### config.mk
export PLATFORM = ihp-sg13g2
export DESIGN_NAME = jtag_reg_master
export DESIGN_NICKNAME = d
export VERILOG_FILES = /design/src/rtl/dbg_pkg.sv /design/src/rtl/dbg_halt_ctrl.sv /design/src/rtl/jtag_reg_master.sv
export SDC_FILE = /design/constraint.sdc
export NUM_CORES = 1
export LEC_CHECK = 0
export ABC_AREA = 1
export BUFFER_PORTS_ARGS = -buffer_cell sg13g2_buf_2
export CORE_MARGIN = 18
export CORE_UTILIZATION = 50
export DETAILED_ROUTE_END_ITERATION = 8
export PLACE_DENSITY = 0.79
export SLEW_MARGIN = 20
export SYNTH_ARGS = -nofsm -noshare
export SYNTH_HDL_FRONTEND = slang
export SYNTH_HIERARCHICAL = 1
export SYNTH_SLANG_ARGS = --single-unit
### constraint.sdc
create_clock -name clk -period 1.45 [get_ports clk]
set_clock_uncertainty 0.05 [all_clocks]
set_input_delay 0.435 -clock clk [delete_from_list [all_inputs] [get_ports clk]]
set_output_delay 0.435 -clock clk [all_outputs]
set_load 0.03 [all_outputs]
### src/rtl/dbg_pkg.sv
// Shared definitions for the debug register-access path.
// Contents: command op encodings, master FSM state enum, default widths,
// and a helper that classifies a command as legal.
package dbg_pkg;

   localparam int unsigned DATA_W_DEF = 32;
   localparam int unsigned ADDR_W_DEF = 5;

   localparam logic [1:0] OP_READ  = 2'b01;
   localparam logic [1:0] OP_WRITE = 2'b10;

   typedef enum logic [2:0] {
      ST_IDLE   = 3'd0,
      ST_HALT   = 3'd1,
      ST_ACCESS = 3'd2,
      ST_VERIFY = 3'd3,
      ST_RESP   = 3'd4
   } dbg_state_e;

   // Reads are always legal; writes are legal except to the hardwired-zero register.
   function automatic logic cmd_is_legal(input logic [1:0] op, input logic addr_is_zero);
      return (op == OP_READ) || ((op == OP_WRITE) && !addr_is_zero);
   endfunction

endpackage

### src/rtl/dbg_halt_ctrl.sv
// Core halt handshake for the debug master.
// Ports:
//   clk, rst_n      clock, synchronous active-low reset
//   i_start         pulse: a legal command was accepted, raise halt request
//   i_in_halt       master is waiting for the core to halt
//   i_release       pulse: response handshake, drop halt request
//   i_halted        core reports halted
//   o_halt_req      registered halt request to the core
//   o_done_c        core halted while waiting (combinational)
//   o_timeout_c     wait budget exhausted without halt (combinational)
module dbg_halt_ctrl #(
   parameter int unsigned HALT_TIMEOUT = 255
) (
   input  logic clk,
   input  logic rst_n,
   input  logic i_start,
   input  logic i_in_halt,
   input  logic i_release,
   input  logic i_halted,
   output logic o_halt_req,
   output logic o_done_c,
   output logic o_timeout_c
);

   localparam int unsigned CNT_W = (HALT_TIMEOUT > 1) ? $clog2(HALT_TIMEOUT) : 1;
   localparam logic [CNT_W-1:0] CNT_LAST = CNT_W'(HALT_TIMEOUT - 1);

   logic [CNT_W-1:0] r_cnt;
   logic             r_halt_req;

   assign o_done_c    = i_in_halt && i_halted;
   assign o_timeout_c = i_in_halt && !i_halted && (r_cnt == CNT_LAST);
   assign o_halt_req  = r_halt_req;

   // Wait counter: runs only while waiting, restarts on every exit.
   always_ff @(posedge clk) begin
      if (!rst_n) begin
         r_cnt <= '0;
      end else if (i_in_halt && !o_done_c && !o_timeout_c) begin
         r_cnt <= r_cnt + CNT_W'(1);
      end else begin
         r_cnt <= '0;
      end
   end

   // Halt request held from accept through the response handshake.
   always_ff @(posedge clk) begin
      if (!rst_n) begin
         r_halt_req <= 1'b0;
      end else if (i_start) begin
         r_halt_req <= 1'b1;
      end else if (i_release) begin
         r_halt_req <= 1'b0;
      end
   end

endmodule

### src/rtl/jtag_reg_master.sv
// Debug-side initiator for the register file's JTAG access port.
// Accepts one read/write command at a time, halts the core, performs the
// access (writes are verified by readback) and returns data plus status.
// Ports:
//   cmd_*        command channel (valid/ready), op 01 = read, 10 = write
//   rsp_*        response channel (valid/ready), data and error flag
//   halt_req_o / halted_i   core halt handshake
//   core_wr_en_i            core write-back active; core owns the port that cycle
//   jtag_en_o / jtag_add_o / jtag_data_o / jtag_rdata_i   register-file debug port
module jtag_reg_master
   import dbg_pkg::*;
#(
   parameter int unsigned DATA_W       = DATA_W_DEF,
   parameter int unsigned ADDR_W       = ADDR_W_DEF,
   parameter int unsigned HALT_TIMEOUT = 255
) (
   input  logic              clk,
   input  logic              rst_n,
   input  logic              cmd_valid_i,
   output logic              cmd_ready_o,
   input  logic [1:0]        cmd_op_i,
   input  logic [ADDR_W-1:0] cmd_addr_i,
   input  logic [DATA_W-1:0] cmd_data_i,
   output logic              rsp_valid_o,
   input  logic              rsp_ready_i,
   output logic [DATA_W-1:0] rsp_data_o,
   output logic              rsp_err_o,
   output logic              halt_req_o,
   input  logic              halted_i,
   input  logic              core_wr_en_i,
   output logic              jtag_en_o,
   output logic [ADDR_W-1:0] jtag_add_o,
   output logic [DATA_W-1:0] jtag_data_o,
   input  logic [DATA_W-1:0] jtag_rdata_i
);

   dbg_state_e        r_state;
   logic [1:0]        r_op;
   logic [ADDR_W-1:0] r_addr;
   logic [DATA_W-1:0] r_wdata;
   logic              r_cmd_ready;
   logic              r_rsp_valid;
   logic [DATA_W-1:0] r_rsp_data;
   logic              r_rsp_err;
   logic [ADDR_W-1:0] r_jtag_add;
   logic [DATA_W-1:0] r_jtag_data;

   logic w_accept;
   logic w_legal;
   logic w_start;
   logic w_in_halt;
   logic w_rsp_hs;
   logic w_done;
   logic w_timeout;

   assign w_accept  = (r_state == ST_IDLE) && cmd_valid_i && r_cmd_ready;
   assign w_legal   = cmd_is_legal(cmd_op_i, cmd_addr_i == '0);
   assign w_start   = w_accept && w_legal;
   assign w_in_halt = (r_state == ST_HALT);
   assign w_rsp_hs  = (r_state == ST_RESP) && rsp_ready_i;

   dbg_halt_ctrl #(
      .HALT_TIMEOUT (HALT_TIMEOUT)
   ) u_halt_ctrl (
      .clk         (clk),
      .rst_n       (rst_n),
      .i_start     (w_start),
      .i_in_halt   (w_in_halt),
      .i_release   (w_rsp_hs),
      .i_halted    (halted_i),
      .o_halt_req  (halt_req_o),
      .o_done_c    (w_done),
      .o_timeout_c (w_timeout)
   );

   assign cmd_ready_o = r_cmd_ready;
   assign rsp_valid_o = r_rsp_valid;
   assign rsp_data_o  = r_rsp_data;
   assign rsp_err_o   = r_rsp_err;
   assign jtag_add_o  = r_jtag_add;
   assign jtag_data_o = r_jtag_data;

   // Write strobe is qualified in the same cycle by core_wr_en_i so the core
   // always wins the shared write port; a blocked cycle simply retries.
   assign jtag_en_o = (r_state == ST_ACCESS) && (r_op == OP_WRITE) && !core_wr_en_i;

   // Command FSM and datapath.
   always_ff @(posedge clk) begin
      if (!rst_n) begin
         r_state     <= ST_IDLE;
         r_op        <= 2'b00;
         r_addr      <= '0;
         r_wdata     <= '0;
         r_cmd_ready <= 1'b1;
         r_rsp_valid <= 1'b0;
         r_rsp_data  <= '0;
         r_rsp_err   <= 1'b0;
         r_jtag_add  <= '0;
         r_jtag_data <= '0;
      end else begin
         case (r_state)
            ST_IDLE: begin
               if (w_accept) begin
                  r_op        <= cmd_op_i;
                  r_addr      <= cmd_addr_i;
                  r_wdata     <= cmd_data_i;
                  r_cmd_ready <= 1'b0;
                  if (w_legal) begin
                     r_state <= ST_HALT;
                  end else begin
                     // Rejected without touching the core.
                     r_rsp_valid <= 1'b1;
                     r_rsp_data  <= '0;
                     r_rsp_err   <= 1'b1;
                     r_state     <= ST_RESP;
                  end
               end
            end

            ST_HALT: begin
               if (w_done) begin
                  r_jtag_add <= r_addr;
                  if (r_op == OP_WRITE) begin
                     r_jtag_data <= r_wdata;
                  end
                  r_state <= ST_ACCESS;
               end else if (w_timeout) begin
                  r_rsp_valid <= 1'b1;
                  r_rsp_data  <= '0;
                  r_rsp_err   <= 1'b1;
                  r_state     <= ST_RESP;
               end
            end

            ST_ACCESS: begin
               if (r_op == OP_WRITE) begin
                  if (!core_wr_en_i) begin
                     r_state <= ST_VERIFY;
                  end
               end else begin
                  r_rsp_valid <= 1'b1;
                  r_rsp_data  <= jtag_rdata_i;
                  r_rsp_err   <= 1'b0;
                  r_state     <= ST_RESP;
               end
            end

            ST_VERIFY: begin
               // Readback after the write landed; any difference is reported.
               r_rsp_valid <= 1'b1;
               r_rsp_data  <= jtag_rdata_i;
               r_rsp_err   <= (jtag_rdata_i != r_wdata);
               r_state     <= ST_RESP;
            end

            ST_RESP: begin
               if (rsp_ready_i) begin
                  r_rsp_valid <= 1'b0;
                  r_cmd_ready <= 1'b1;
                  r_state     <= ST_IDLE;
               end
            end

            default: begin
               r_rsp_valid <= 1'b0;
               r_cmd_ready <= 1'b1;
               r_state     <= ST_IDLE;
            end
         endcase
      end
   end

endmodule

### ihp-sg13g2_excerpts/config.mk
# Some lines of ihp-sg13g2/config.mk
# The design's config.mk overrides what is set with ?=.
export DONT_USE_CELLS += \
sg13g2_lgcp_1 \
sg13g2_sighold \
sg13g2_slgcp_1 \
sg13g2_dfrbp_2
export IO_PLACER_V ?= Metal2
export IO_PLACER_H ?= Metal3
export CORE_MARGIN ?= 17.5
export PLACE_DENSITY ?= 0.65
export MIN_ROUTING_LAYER    ?= Metal2
export MAX_ROUTING_LAYER    ?= Metal5
### ihp-sg13g2_excerpts/tech.lef
# Some lines of ihp-sg13g2/lef/sg13g2_tech.lef
LAYER Metal2
  TYPE ROUTING ;
  DIRECTION VERTICAL ;
  PITCH 0.48 ;
  WIDTH 0.20 ;
END Metal2
LAYER Metal3
  TYPE ROUTING ;
  DIRECTION HORIZONTAL ;
  PITCH 0.42 ;
  WIDTH 0.20 ;
END Metal3
LAYER Metal4
  TYPE ROUTING ;
  DIRECTION VERTICAL ;
  PITCH 0.48 ;
  WIDTH 0.20 ;
END Metal4
LAYER Metal5
  TYPE ROUTING ;
  DIRECTION HORIZONTAL ;
  PITCH 0.42 ;
  WIDTH 0.20 ;
END Metal5
# Some lines of ihp-sg13g2/lef/sg13g2_stdcell.lef
SITE CoreSite
  CLASS CORE ;
  SIZE 0.48 BY 3.78 ;
END CoreSite
### ihp-sg13g2_excerpts/setRC.tcl
# Some lines of ihp-sg13g2/setRC.tcl
# Resistance in kohm and capacitance in pF, per um of wire. Final timing uses extracted values instead.
set_layer_rc -layer Metal2 -resistance 2.53519E-03 -capacitance 1.69121E-04
set_layer_rc -layer Metal3 -resistance 1.54329E-03 -capacitance 1.82832E-04
set_layer_rc -layer Metal4 -resistance 6.31424E-04 -capacitance 1.66454E-04
set_layer_rc -layer Metal5 -resistance 6.84051E-04 -capacitance 8.57431E-05
set_wire_rc -signal -resistance 2.07259E-03 -capacitance 1.73072E-04
set_wire_rc -clock -resistance 2.48603E-03 -capacitance 1.44812E-04
### ihp-sg13g2_excerpts/cells.lib
/* Excerpt of the cell library that the flow read, with its values unchanged. Cells: for some kinds
   of gate, the type with the most total area after synthesis (run 1). It also covers part of the
   worst setup path after synthesis (run 1). Delay tables are given for some arcs of that path.
   Other cells, attributes and tables are omitted. */
/* ihp-sg13g2/lib/sg13g2_stdcell_typ_1p20V_25C.lib */
library (sg13g2_stdcell_typ_1p20V_25C) {
  delay_model : table_lookup;
  capacitive_load_unit (1,pf);
  leakage_power_unit : "1pW";
  time_unit : "1ns";
  voltage_unit : "1V";
  nom_temperature : 25;
  nom_voltage : 1.2;
  operating_conditions (sg13g2_stdcell_typ_1p20V_25C) {
    process : 1;
    temperature : 25;
    voltage : 1.2;
  }
  lu_table_template (TIMING_DELAY_7x7ds1) {
    variable_1 : input_net_transition;
    variable_2 : total_output_net_capacitance;
  }
  cell (sg13g2_a21oi_1) {
    area : 9.072;
    cell_leakage_power : 114.477;
    pin (Y) {
      direction : "output";
      function : "!((A1*A2)+B1)";
    }
    pin (A1) {
      direction : "input";
      capacitance : 0.00301392;
    }
    pin (A2) {
      direction : "input";
      capacitance : 0.00304949;
    }
    pin (B1) {
      direction : "input";
      capacitance : 0.00287829;
    }
  }
  cell (sg13g2_dfrbpq_1) {
    area : 48.9888;
    cell_leakage_power : 510.516;
    pin (Q) {
      direction : "output";
      function : "IQ";
    }
    pin (CLK) {
      direction : "input";
      capacitance : 0.00276968;
    }
    pin (D) {
      direction : "input";
      capacitance : 0.00141962;
    }
    pin (RESET_B) {
      direction : "input";
      capacitance : 0.00508666;
    }
    ff (IQ,IQN) {
      clear : "RESET_B'";
      clocked_on : "CLK";
      next_state : "D";
    }
  }
  cell (sg13g2_inv_8) {
    area : 18.144;
    pin (Y) {
      direction : "output";
      function : "!(A)";
      timing () {
        related_pin : "A";
        timing_sense : negative_unate;
        timing_type : combinational;
        cell_rise (TIMING_DELAY_7x7ds1) {
          index_1 ("0.0186, 0.0966, 0.174, 0.3294, 0.6408, 1.263, 2.5074");
          index_2 ("0.001, 0.1872, 0.312, 0.5184, 0.864, 1.44, 2.4");
          values ( \
            "0.0163317, 0.0846279, 0.12808, 0.199868, 0.319812, 0.520044, 0.853016", \
            "0.0300496, 0.127015, 0.172225, 0.244338, 0.364367, 0.565383, 0.897713", \
            "0.0366033, 0.160663, 0.211124, 0.285928, 0.406703, 0.606652, 0.940107", \
            "0.0441293, 0.212411, 0.276005, 0.363332, 0.492021, 0.694798, 1.02802", \
            "0.0523154, 0.28743, 0.373348, 0.487656, 0.642536, 0.864862, 1.20697", \
            "0.0593359, 0.384414, 0.507394, 0.663035, 0.869787, 1.14378, 1.53119", \
            "0.062054, 0.504316, 0.679407, 0.904246, 1.1909, 1.56416, 2.05753" \
          );
        }
      }
    }
    pin (A) {
      direction : "input";
      capacitance : 0.0224507;
    }
  }
  cell (sg13g2_nand2b_1) {
    area : 9.072;
    pin (Y) {
      direction : "output";
      function : "!(!A_N*B)";
      timing () {
        related_pin : "A_N";
        timing_sense : positive_unate;
        timing_type : combinational;
        cell_fall (TIMING_DELAY_7x7ds1) {
          index_1 ("0.0186, 0.0966, 0.174, 0.3294, 0.6408, 1.263, 2.5074");
          index_2 ("0.001, 0.0234, 0.039, 0.0648, 0.108, 0.18, 0.3");
          values ( \
            "0.0626503, 0.158686, 0.222765, 0.32854, 0.505194, 0.799829, 1.29049", \
            "0.0948581, 0.191487, 0.25572, 0.361616, 0.538731, 0.83314, 1.32399", \
            "0.11484, 0.211766, 0.276001, 0.381948, 0.558875, 0.853438, 1.34449", \
            "0.142651, 0.240671, 0.305152, 0.411212, 0.588038, 0.882696, 1.37386", \
            "0.179495, 0.280579, 0.34457, 0.450354, 0.627321, 0.922105, 1.41301", \
            "0.224471, 0.333789, 0.397423, 0.502937, 0.67897, 0.973889, 1.46451", \
            "0.27708, 0.403655, 0.467955, 0.573956, 0.750569, 1.04411, 1.53455" \
          );
        }
      }
    }
    pin (A_N) {
      direction : "input";
      capacitance : 0.00224218;
    }
    pin (B) {
      direction : "input";
      capacitance : 0.00302537;
    }
  }
  cell (sg13g2_nor4_1) {
    area : 10.8864;
    pin (Y) {
      direction : "output";
      function : "!(A+B+C+D)";
      timing () {
        related_pin : "B";
        timing_sense : negative_unate;
        timing_type : combinational;
        cell_rise (TIMING_DELAY_7x7ds1) {
          index_1 ("0.0186, 0.0966, 0.174, 0.3294, 0.6408, 1.263, 2.5074");
          index_2 ("0.001, 0.0234, 0.039, 0.0648, 0.108, 0.18, 0.3");
          values ( \
            "0.110973, 0.377816, 0.561058, 0.863887, 1.37066, 2.21586, 3.62286", \
            "0.136035, 0.404107, 0.587948, 0.891238, 1.39861, 2.24406, 3.65119", \
            "0.152795, 0.425111, 0.609337, 0.912966, 1.42021, 2.26533, 3.6744", \
            "0.176436, 0.465207, 0.650311, 0.954239, 1.46609, 2.30749, 3.71512", \
            "0.20601, 0.536736, 0.730395, 1.03846, 1.54689, 2.39279, 3.80151", \
            "0.242056, 0.649116, 0.865109, 1.19216, 1.71385, 2.56176, 3.97013", \
            "0.303205, 0.820733, 1.07775, 1.44935, 2.01475, 2.89457, 4.31428" \
          );
        }
      }
    }
    pin (A) {
      direction : "input";
      capacitance : 0.00298675;
    }
    pin (B) {
      direction : "input";
      capacitance : 0.003003;
    }
    pin (C) {
      direction : "input";
      capacitance : 0.00297233;
    }
    pin (D) {
      direction : "input";
      capacitance : 0.00283259;
    }
  }
  cell (sg13g2_o21ai_1) {
    area : 9.072;
    cell_leakage_power : 126.64;
    pin (Y) {
      direction : "output";
      function : "!((A1+A2)*B1)";
    }
    pin (A1) {
      direction : "input";
      capacitance : 0.00337155;
    }
    pin (A2) {
      direction : "input";
      capacitance : 0.0033406;
    }
    pin (B1) {
      direction : "input";
      capacitance : 0.00320963;
    }
  }
}
Cells and area after synthesis (run 1), for the excerpt's cell types:

Instances and area
* dfrbpq_1: count 123, area of all instances 6025.6 sq um
* a21oi_1: count 84, area of all instances 762.0 sq um
* o21ai_1: count 77, area of all instances 698.5 sq um
* nand2b_1: count 6, area of all instances 54.4 sq um
* inv_8: count 1, area of all instances 18.1 sq um
* nor4_1: count 1, area of all instances 10.9 sq um
* types not in the excerpt (23): count 404, area of all instances 3792.1 sq um
* total: count 696, area of all instances 11361.8 sq um

Worst setup path after synthesis (run 1), arc by arc:

No wires, ideal clock.

* path kind: input -> register
* arrival at the input port: 0.4350 ns

Arcs
* nand2b_1: pins A_N -> Y, edges fall -> fall, input slew 0.0000 ns, fanout 3, load capacitance 0.0087 pF, arc delay 0.0880 ns, arrival at the output 0.5230 ns
* nor4_1: pins B -> Y, edges fall -> rise, input slew 0.0724 ns, fanout 1, load capacitance 0.0023 pF, arc delay 0.1435 ns, arrival at the output 0.6664 ns
* nand2b_1: pins A_N -> Y, edges rise -> rise, input slew 0.1049 ns, fanout 2, load capacitance 0.0059 pF, arc delay 0.1022 ns, arrival at the output 0.7686 ns
* nand2_1: pins A -> Y, edges rise -> fall, input slew 0.0423 ns, fanout 2, load capacitance 0.0057 pF, arc delay 0.0580 ns, arrival at the output 0.8266 ns
* nor2b_1: pins A -> Y, edges fall -> rise, input slew 0.0484 ns, fanout 1, load capacitance 0.0031 pF, arc delay 0.0570 ns, arrival at the output 0.8836 ns
* nand3_1: pins C -> Y, edges rise -> fall, input slew 0.0504 ns, fanout 1, load capacitance 0.0084 pF, arc delay 0.1132 ns, arrival at the output 0.9968 ns
* buf_8: pins A -> X, edges fall -> fall, input slew 0.0989 ns, fanout 9, load capacitance 0.0866 pF, arc delay 0.1316 ns, arrival at the output 1.1284 ns
* inv_8: pins A -> Y, edges fall -> rise, input slew 0.0494 ns, fanout 6, load capacitance 0.0610 pF, arc delay 0.0474 ns, arrival at the output 1.1758 ns
* buf_16: pins A -> X, edges rise -> rise, input slew 0.0431 ns, fanout 10, load capacitance 0.0575 pF, arc delay 0.0791 ns, arrival at the output 1.2549 ns
* nor2_2: pins B -> Y, edges rise -> fall, input slew 0.0292 ns, fanout 1, load capacitance 0.0028 pF, arc delay 0.0248 ns, arrival at the output 1.2797 ns
* nor3_1: pins C -> Y, edges fall -> rise, input slew 0.0394 ns, fanout 1, load capacitance 0.0014 pF, arc delay 0.0653 ns, arrival at the output 1.3451 ns

* data arrival time: 1.3451 ns
* required time: 1.2703 ns
* setup slack: -0.0747 ns

==> metrics, run 1 <==
worst-skew pair later-pin latency=0.37 ns; endpoints failing setup=34; most used cell, CP=nor2_2; share of layout cells above drive strength 1=0.316; Metal3 Resource Use GR=0.156; CP Class=reg -> out; via count=5640; Seq/Total Area, Yosys=0.530; wire per inst=23.8 um; Top Ports=151; RR Startpoint=r_state[1]$_SDFFE_PN0P_; worst flop-to-flop path endpoint=rsp_err_o$_SDFFE_PN0P_; Clock Tree Buf Depth=3; Initial Utilization=0.513; post-synthesis cell count=696; Core Footprint=22100 um^2; crit path cell chain=buf_8 -> inv_4 -> nor2_2 -> inv_4 -> nor2_2 -> buf_1 -> nand2_2 -> nor2_2 -> buf_8; Cell Count, Final, Fillers Out=1096; Lkg Pwr=511 nW; CTS sink cnt=123; Slew HR=0.906; Worst Tran Pin Value=0.235 ns; most common cell in the netlist=dfrbpq_1; n_taps=0; r2r setup slk=-0.16 ns; Levels on crit path=9; Die H=187 um; DIE AREA=34900 um^2; Crit-path slowest cell=dfrbpq_2; synthesis-stage register bit count=123; most instantiated cells after synthesis=dfrbpq_1, inv_1, a21oi_1; gr ovfl total=0; hold depth=3; largest net degree at the start of global routing=17; crit share post-route=1.15; Syn Area/Cell=16.3 um^2; Max Slew Vio Count=0; die width=187 um; critical path's top delay family=buffers and inverters; final hold violations=0; Critical Path RT=0.97 ns; Power Density=789 nW/um^2; Endpoint, Worst Hold=r_wdata[14]$_SDFFE_PN0P_; RSZ-0062 raised after global routing=true; area grow syn2layout=41.2%; worst hold path type=in -> reg; setup ws final=-0.216 ns; CP startpoint kind=register; WHS=0.220 ns; crit end category=primary output; initial antenna violation count=0; DRT Pass-1 Iters=4; placed cell area=14000 um^2; worst hold start=cmd_data_i[14]; status=complete, but fails checks; GRT Max-Usage Layer=Metal2; CP Max Fanout=2; CP bufs+invs=5; DRC Markers=0; final instance area=16000 um^2; # hold bufs at CTS=0; cell area after synthesis=11400 um^2; Peak supply drop=0.00923 V; Crit path arrival time=1.18 ns; Metal4 GRT Util=0.00180; CP peak stage delay=0.19 ns; # rows=39; MaxCap Viol Count=0; top cells by area, synth=dfrbpq_1, a21oi_1, o21ai_1; TritonCTS clock tree=built; pre-CTS WS=-0.190 ns; grt Metal2 use=0.261; overall routing resource usage=0.102; GP Congestion=0.518; Synth area leader=dfrbpq_1; cts bufs inserted=49; post-synth cell types=29; Via density=5.15; Final min period=1.67 ns; H-tree Lvls=5; number of global-route vias before repair=5893; first-pass GRT wire length=39.8 mm; Filler cells=1012; max-fanout violation count=1; Clock Tree Root=buf_8; IO buf count=150; area fraction of the dominant cell type after synthesis=0.530; WL final=26.1 mm; failing checks=max-fanout violations, negative setup slack; Synth warnings=4; Clk pin slew, worst setup/hold paths=0.02 ns; antenna cells=0; fin nets=1170; Max Clk Rate=600 MHz; Post-DP HPWL=19.7 mm; FF-to-FF path depth=20; most used flip-flop cell after synthesis=dfrbpq_1; DR iter-0 viols=316; placed cells=1017; Routed Antenna Nets=0
==> worst max-delay path by stage <==
stage,startpoint,to,slack (ns)
2_1_floorplan,halted_i,rsp_data_o[10]$_SDFFE_PN0P_,-0.02
3_3_place_gp,halted_i,rsp_data_o[9]$_SDFFE_PN0P_,-0.10
3_5_place_dp,halted_i,rsp_data_o[8]$_SDFFE_PN0P_,-0.19
4_1_cts,r_state[1]$_SDFFE_PN0P_,jtag_en_o,-0.12
5_1_grt,r_state[1]$_SDFFE_PN0P_,jtag_en_o,-0.29
6_report,r_state[1]$_SDFFE_PN0P_,jtag_en_o,-0.22
==> power breakdown <==
part	switching, mW	internal, mW
Combinational	1.37	1.10
Sequential	0.265	5.33
Clock	1.32	3.27
Total	2.95	9.70
==> timing repair <==
item	4_1_cts	5_1_grt
pin swaps	5	9
setup endpoints to repair	32	108
gates resized for setup	31	23
endpoints found under the hold margin	0	0
gates cloned	0	0
setup buffers	31	4
==> registers in the layout, indices dropped and copies added (netlist names) <==
| name | cells |
|---|---|
| rsp_err_o | 1 |
| rsp_data_o | 32 |
| u_halt_ctrl/r_cnt | 8 |
| rsp_valid_o | 1 |
| r_state | 3 |
| r_addr | 5 |
| jtag_add_o | 5 |
| r_op | 2 |
| jtag_data_o | 32 |
| u_halt_ctrl/o_halt_req | 1 |
| r_wdata | 32 |
| cmd_ready_o | 1 |
==> worst reg2reg max path, delay by kind of cell (launching register included) <==
family,cells,stage delay [ns]
compound gates,1,0.04
buf+inv,16,0.99
flops,1,0.19
simple gates,3,0.20
==> through the flow <==
| step | setup TNS (ns) | total power [mW] | utilization |
|---|---|---|---|
| detailed placement | -5.98 | 7.80 | 0.631 |
| global route | -7.26 | 13.1 | 0.724 |
| global placement | -2.93 | 7.74 | 0.631 |
| finish | -1.94 | 12.7 | 0.724 |
| CTS | -0.422 | 12.6 | 0.721 |
| floorplan | -0.325 | 7.16 | - |
==> cells in the final DEF, fill, tap and decap left out <==
| cell type | synthesis | final |
|---|---|---|
| inv_4 | 1 | 2 |
| nand4_1 | 1 | 1 |
| nand3b_1 | 2 | 2 |
| nor2b_1 | 29 | 28 |
| a21oi_2 | 1 | 3 |
| a21oi_1 | 84 | 82 |
| nand2_2 | 5 | 8 |
| nor3_2 | 29 | 31 |
| inv_16 | 0 | 1 |
| buf_4 | 3 | 14 |
| nand2b_1 | 6 | 5 |
| nor3_1 | 6 | 4 |
| xor2_1 | 6 | 6 |
| buf_2 | 6 | 169 |
| and2_1 | 1 | 1 |
| dfrbpq_2 | 0 | 2 |
| inv_2 | 0 | 1 |
| inv_1 | 93 | 96 |
| nor2_2 | 32 | 46 |
| o21ai_1 | 77 | 77 |
| nor2_1 | 68 | 54 |
| nor4_2 | 0 | 1 |
| dfrbpq_1 | 123 | 121 |
| buf_16 | 6 | 22 |
| buf_8 | 2 | 43 |
| nand3_1 | 17 | 17 |
| buf_1 | 22 | 65 |
| tiehi | 2 | 123 |
| nand2b_2 | 0 | 1 |
| nand2_1 | 48 | 45 |
| xnor2_1 | 23 | 23 |
| nor2b_2 | 1 | 2 |
==> cells by family (layout without fill, tap and decap cells) <==
family                 after synthesis  after routing  synth area share
buffers and inverters              134            413            0.0979
AO/OA/AOI/OAI                      162            162             0.130
other                                2            123           0.00128
AND/OR/NAND/NOR                    246            246             0.204
XOR/XNOR                            29             29            0.0370
flip-flops                         123            123             0.530
==> metal layers <==
metal | vias up | wire [um]
Metal1 | 3005 | -
Metal2 | 2488 | 14100
Metal3 | 147 | 11000
Metal4 | 0 | 1060
Metal5 | - | 0
==> area by class of cell <==
type | instances | area (um^2) | area share
Sequential cell | 123 | 6030 | 0.376
Multi-Input combinational cell | 437 | 4320 | 0.269
Timing Repair Buffer | 264 | 2720 | 0.169
Clock buffer | 49 | 1500 | 0.0937
Tie cell | 123 | 893 | 0.0556
Inverter | 95 | 559 | 0.0348
Clock inverter | 5 | 27.2 | 0.00170
Power figures use the tool's default switching activity.
==> run 2, diff against run 1 <==
==> constraint.sdc (replaced) <==
create_clock -name clk -period 1.45 [get_ports clk]
set_clock_uncertainty 0.05 [all_clocks]
set_input_delay 0.2175 -clock clk [delete_from_list [all_inputs] [get_ports clk]]
set_output_delay 0.2175 -clock clk [all_outputs]
set_load 0.03 [all_outputs]
==> metrics, run 2 (synthesis results as in run 1) <==
failing checks=max-fanout violations, negative setup slack (unchanged); # rows=39 (unchanged); Power Density=786 nW/um^2 (was 789 nW/um^2); most frequent cells in the layout=buf_2, tiehi, dfrbpq_1 (unchanged); crit end category=register (was primary output); Post-DP HPWL=19.7 mm (about the same); Worst Tran Pin Value=0.252 ns (was 0.235 ns); Filler cells=1022 (was 1012); Initial Utilization=0.513 (unchanged); max-fanout violation count=1 (unchanged); DIE AREA=34900 um^2 (unchanged); Clock Tree Root=buf_8 (unchanged); RSZ-0062 raised after global routing=true (unchanged); DRT Pass-1 Iters=5 (was 4); GP Congestion=0.527 (was 0.518); Clock Tree Buf Depth=3 (unchanged); IO buf count=150 (unchanged); largest net degree at the start of global routing=17 (unchanged); share of layout cells above drive strength 1=0.305 (was 0.316); pre-CTS WS=-0.0672 ns (was -0.190 ns); CTS sink cnt=123 (unchanged); die width=187 um (unchanged); worst hold path type=in -> reg (unchanged); worst-skew pair later-pin latency=0.37 ns (about the same); initial antenna violation count=0 (unchanged); gr ovfl total=0 (unchanged); fin nets=1165 (was 1170); MaxCap Viol Count=0 (unchanged); Die H=187 um (unchanged); Final min period=1.48 ns (was 1.67 ns); via count=5553 (was 5640); Slew HR=0.900 (was 0.906); status=complete, but fails checks (unchanged); DRC Markers=0 (unchanged); CP startpoint kind=register (unchanged); DR iter-0 viols=223 (was 316); CP Class=reg -> reg (was reg -> out); placed cells=1003 (was 1017); Top Ports=151 (unchanged); number of global-route vias before repair=5645 (was 5893); Critical Path RT=1.64 ns (was 0.97 ns); fin util=0.722 (was 0.724); cts bufs inserted=49 (unchanged); Peak supply drop=0.0114 V (was 0.00923 V); Crit path arrival time=1.67 ns (was 1.18 ns); Routed Antenna Nets=0 (unchanged); endpoints failing setup=27 (was 34); Core Footprint=22100 um^2 (unchanged); antenna cells=0 (unchanged); Via density=5.09 (was 5.15); Max Clk Rate=675 MHz (was 600 MHz); final hold violations=0 (unchanged); leading cell type in the layout, fill and taps excluded=buf_2 (unchanged); Lkg Pwr=513 nW (was 511 nW); placed cell area=13700 um^2 (was 14000 um^2); Clk pin slew, worst setup/hold paths=0.02 ns (about the same); crit share post-route=1.02 (was 1.15); setup ws final=-0.0321 ns (was -0.216 ns); H-tree Lvls=5 (unchanged); n_taps=0 (unchanged); total power=12.6 mW (was 12.7 mW); CP Max Fanout=8 (was 2); WL final=25.8 mm (was 26.1 mm); TritonCTS clock tree=built (unchanged); Cell Count, Final, Fillers Out=1091 (was 1096); first-pass GRT wire length=38.5 mm (was 39.8 mm); final instance area=16000 um^2 (about the same); area grow syn2layout=40.7% (was 41.2%); wire per inst=23.6 um (was 23.8 um); overall routing resource usage=0.0993 (was 0.102); Max Slew Vio Count=0 (unchanged)
==> run 2: changes by cell type in the layout (fill, tap and decap cells not counted), sizes merged <==
cell	delta
buf	-23
dlygate4sd3	+18
==> run 2: per-layer routing <==
| layer | GRT usage | vias to the layer above | wire length (um) |
|---|---|---|---|
| Metal5 | 0 | - | 6 |
| Metal4 | 0 | 2 | 721 |
| Metal3 | 0.153 | 124 | 11000 |
| Metal2 | 0.255 | 2435 | 14000 |
| Metal1 | - | 2992 | - |
==> run 2: final timing paths <==
check | start | endpoint | slack [ns] | depth (start not counted)
worst max-delay path | u_halt_ctrl/r_cnt[5]$_SDFF_PN0_ | rsp_data_o[16]$_SDFFE_PN0P_ | -0.03 | 12
worst min-delay path | cmd_data_i[0] | r_wdata[0]$_SDFFE_PN0P_ | 0.01 | 3
worst max register to register | u_halt_ctrl/r_cnt[5]$_SDFF_PN0_ | rsp_data_o[16]$_SDFFE_PN0P_ | -0.03 | 12
worst min register to register | jtag_data_o[12]$_SDFFE_PN0P_ | jtag_data_o[12]$_SDFFE_PN0P_ | 0.23 | 2
==> run 2: report_power, final <==
group | internal (mW) | total (mW) | switching, mW
logic | 1.01 | 2.38 | 1.37
registers | 5.33 | 5.59 | 0.255
clock network | 3.27 | 4.59 | 1.32
total | 9.62 | 12.6 | 2.94
==> run 2: layout make-up <==
| class | instances | area, um^2 | area share |
|---|---|---|---|
| clock inverters | 5 | 27.2 | 0.00170 |
| clock buffers | 49 | 1500 | 0.0941 |
| tie cells | 123 | 893 | 0.0559 |
| inverters | 95 | 561 | 0.0351 |
| repair buffers | 259 | 2650 | 0.166 |
| multi-input cells | 437 | 4310 | 0.270 |
| flip-flops and latches | 123 | 6030 | 0.378 |
==> run 2: through the flow <==
stage / setup TNS (ns) / hold slack [ns]
CTS: -0.0660 / 0.00277
global placement: -0.102 / 0.226
global route: -5.97 / 0.00222
floorplan: 0 / 0.217
detailed placement: -0.789 / 0.230
finish: -0.376 / 0.0144
==> run 2: what timing repair did <==
action	in CTS	in global routing
setup buffers	7	9
resized for setup	20	35
pin swaps	4	8
setup endpoints to repair	33	74
hold buffers	16	2
hold endpoints to repair	16	2
cloned	0	0
==> run 2: worst max-delay path, stage by stage, from the launching register on <==
cell      delay (ns)
dfrbpq_2        0.19
nand2_2         0.05
inv_2           0.03
nand3_1         0.11
nor4_2          0.16
nand2b_2        0.12
nand2_2         0.05
nor2b_1         0.06
nand3_1         0.14
buf_8           0.14
buf_4           0.11
nor2_1          0.08
nor3_2          0.05
==> run 3, diff against run 2 <==
--- a/config.mk
+++ b/config.mk
@@ -7,10 +7,12 @@
 export LEC_CHECK = 0
 export ABC_AREA = 1
 export BUFFER_PORTS_ARGS = -buffer_cell sg13g2_buf_2
+export CAP_MARGIN = 20
 export CORE_MARGIN = 18
 export CORE_UTILIZATION = 50
 export DETAILED_ROUTE_END_ITERATION = 8
-export PLACE_DENSITY = 0.79
+export PLACE_DENSITY = 0.83
+export RECOVER_POWER = 100
 export SLEW_MARGIN = 20
 export SYNTH_ARGS = -nofsm -noshare
 export SYNTH_HDL_FRONTEND = slang
==> metrics, run 3 (synthesis results as in run 1) <==
status=complete, but fails checks (unchanged); failing checks=max-fanout violations, negative setup slack (unchanged); Metal3 WL=11.3 mm (was 11.0 mm); # rows=39 (unchanged); hold depth=3 (unchanged); endpoints failing setup=32 (was 27); DRT Pass-1 Iters=4 (was 5); CP Max Fanout=7 (was 8); CP startpoint kind=register (unchanged); Max Slew Vio Count=0 (unchanged); first-pass GRT wire length=38.4 mm (was 38.5 mm); worst hold path type=in -> reg (unchanged); initial antenna violation count=0 (unchanged); largest net degree at the start of global routing=17 (unchanged); Endpoint, Worst Hold=r_wdata[30]$_SDFFE_PN0P_ (was r_wdata[0]$_SDFFE_PN0P_); n_taps=0 (unchanged); FF-to-FF path depth=13 (was 12); fin nets=1158 (was 1165); CTS sink cnt=123 (unchanged); GP Congestion=0.523 (was 0.527); WL final=26.5 mm (was 25.8 mm); DR iter-0 viols=339 (was 223); leading cell type in the layout, fill and taps excluded=buf_2 (unchanged); share of layout cells above drive strength 1=0.310 (was 0.305); Worst Tran Pin Value=0.221 ns (was 0.252 ns); H-tree Lvls=5 (unchanged); DR WL Metal4=938 um (was 721 um); Clock Tree Buf Depth=3 (unchanged); fin util=0.720 (was 0.722); TritonCTS clock tree=built (unchanged); worst flop-to-flop path endpoint=rsp_data_o[10]$_SDFFE_PN0P_ (was rsp_data_o[16]$_SDFFE_PN0P_); final instance area=15900 um^2 (was 16000 um^2); crit end category=register (unchanged); Filler cells=991 (was 1022); Routed Antenna Nets=0 (unchanged); DIE AREA=34900 um^2 (unchanged); cts bufs inserted=49 (unchanged); Clock Tree Root=buf_8 (unchanged); Die H=187 um (unchanged); RR Startpoint=r_state[0]$_SDFFE_PN0P_ (was u_halt_ctrl/r_cnt[5]$_SDFF_PN0_); Initial Utilization=0.513 (unchanged); Slew HR=0.912 (was 0.900); Top Ports=151 (unchanged); Max Clk Rate=663 MHz (was 675 MHz); Critical Path RT=1.64 ns (about the same); area grow syn2layout=40.3% (was 40.7%); wire per inst=24.5 um (was 23.6 um); number of global-route vias before repair=5723 (was 5645); gr ovfl total=0 (unchanged); Lkg Pwr=521 nW (was 513 nW); CP Class=reg -> reg (unchanged); worst-skew pair later-pin latency=0.37 ns (about the same); RSZ-0062 raised after global routing=true (unchanged); DRC Markers=0 (unchanged); overall routing resource usage=0.0991 (was 0.0993); Clk pin slew, worst setup/hold paths=0.02 ns (about the same); setup ws final=-0.0586 ns (was -0.0321 ns); most frequent cells in the layout=buf_2, tiehi, dfrbpq_1 (unchanged); worst hold start=cmd_data_i[30] (was cmd_data_i[0]); MaxCap Viol Count=0 (unchanged); IO buf count=150 (unchanged); antenna cells=0 (unchanged); Peak supply drop=0.0281 V (was 0.0114 V); Post-DP HPWL=20.0 mm (was 19.7 mm); Via density=5.22 (was 5.09); max-fanout violation count=1 (unchanged); crit share post-route=1.04 (was 1.02); placed cell area=13800 um^2 (was 13700 um^2); r2r setup slk=-0.06 ns (was -0.03 ns); wire length on Metal2=14.3 mm (was 14.0 mm); pre-CTS WS=-0.0621 ns (was -0.0672 ns); via count=5659 (was 5553); Crit path arrival time=1.70 ns (was 1.67 ns); die width=187 um (unchanged); final hold violations=0 (unchanged); sum of negative setup slack=-1.11 ns (was -0.376 ns); Core Footprint=22100 um^2 (unchanged); top sig layer=Metal5 (unchanged); Power Density=796 nW/um^2 (was 786 nW/um^2); Final min period=1.51 ns (was 1.48 ns)
[run 3: cell types whose count changed in the layout (fill, tap and decap cells not counted), moves of 4 or more]
cell / before / now
dlygate4sd3_1: 18 / 8
buf_8: 41 / 49
buf_2: 160 / 156
buf_4: 10 / 6
nor2_1: 50 / 46
nor2_2: 50 / 54
[run 3: critical path, stage by stage (launching register included)]
cell      delay (ns)
dfrbpq_1        0.18
inv_2           0.03
nor3_2          0.10
nand2b_1        0.11
nor4_2          0.15
nand2b_1        0.12
nand2_2         0.06
nor2b_1         0.07
nand3_1         0.12
buf_8           0.13
buf_8           0.09
buf_8           0.09
nor2_2          0.06
nor3_2          0.04
[run 3: worst max path at each step]
stage,start,end,slack [ns]
final,r_state[0]$_SDFFE_PN0P_,rsp_data_o[10]$_SDFFE_PN0P_,-0.06
after global routing,r_state[0]$_SDFFE_PN0P_,rsp_data_o[19]$_SDFFE_PN0P_,-0.11
after CTS,r_state[1]$_SDFFE_PN0P_,jtag_en_o,-0.02
after detailed placement,r_state[0]$_SDFFE_PN0P_,rsp_data_o[28]$_SDFFE_PN0P_,-0.06
after global placement,r_state[0]$_SDFFE_PN0P_,rsp_data_o[29]$_SDFFE_PN0P_,0.009
after floorplan,r_state[0]$_SDFFE_PN0P_,rsp_data_o[10]$_SDFFE_PN0P_,0.0009
[run 3: timing repair]
| action | CTS | global route |
|---|---|---|
| hold buffers | 8 | 0 |
| resized for setup | 32 | 45 |
| endpoints found under the setup margin | 34 | 68 |
| hold endpoints to repair | 8 | 0 |
| pin swaps | 4 | 11 |
| setup buffers | 10 | 8 |
[run 3: layer usage]
layer / vias up / track usage
Metal1: 2971 / -
Metal2: 2527 / 0.250
Metal3: 157 / 0.154
Metal4: 4 / 0.00257
Metal5: - / 0
[run 3: layout make-up]
| cell class | instances | area, um^2 | share of cell area |
|---|---|---|---|
| inverter | 95 | 541 | 0.0339 |
| timing repair buffer | 252 | 2600 | 0.163 |
| tie | 123 | 893 | 0.0560 |
| multi-input combinational | 437 | 4340 | 0.272 |
| sequential | 123 | 6030 | 0.378 |
| clock buffer | 49 | 1500 | 0.0944 |
| clock inverter | 5 | 27.2 | 0.00171 |
[run 3: power by group]
group          internal (mW)  switching (mW)
Combinational           1.10            1.42
Clock                   3.27            1.31
Sequential              5.33           0.258
[run 3: per-stage QoR]
step | instances | hold slack, ns | power (mW)
6_report | 1084 | 0.0135 | 12.7
5_1_grt | 1084 | 0.00189 | 13.1
3_3_place_gp | 1007 | 0.224 | 7.73
4_1_cts | 1079 | 0.00277 | 12.5
3_5_place_dp | 1007 | 0.228 | 7.79
2_1_floorplan | 817 | 0.217 | 7.16
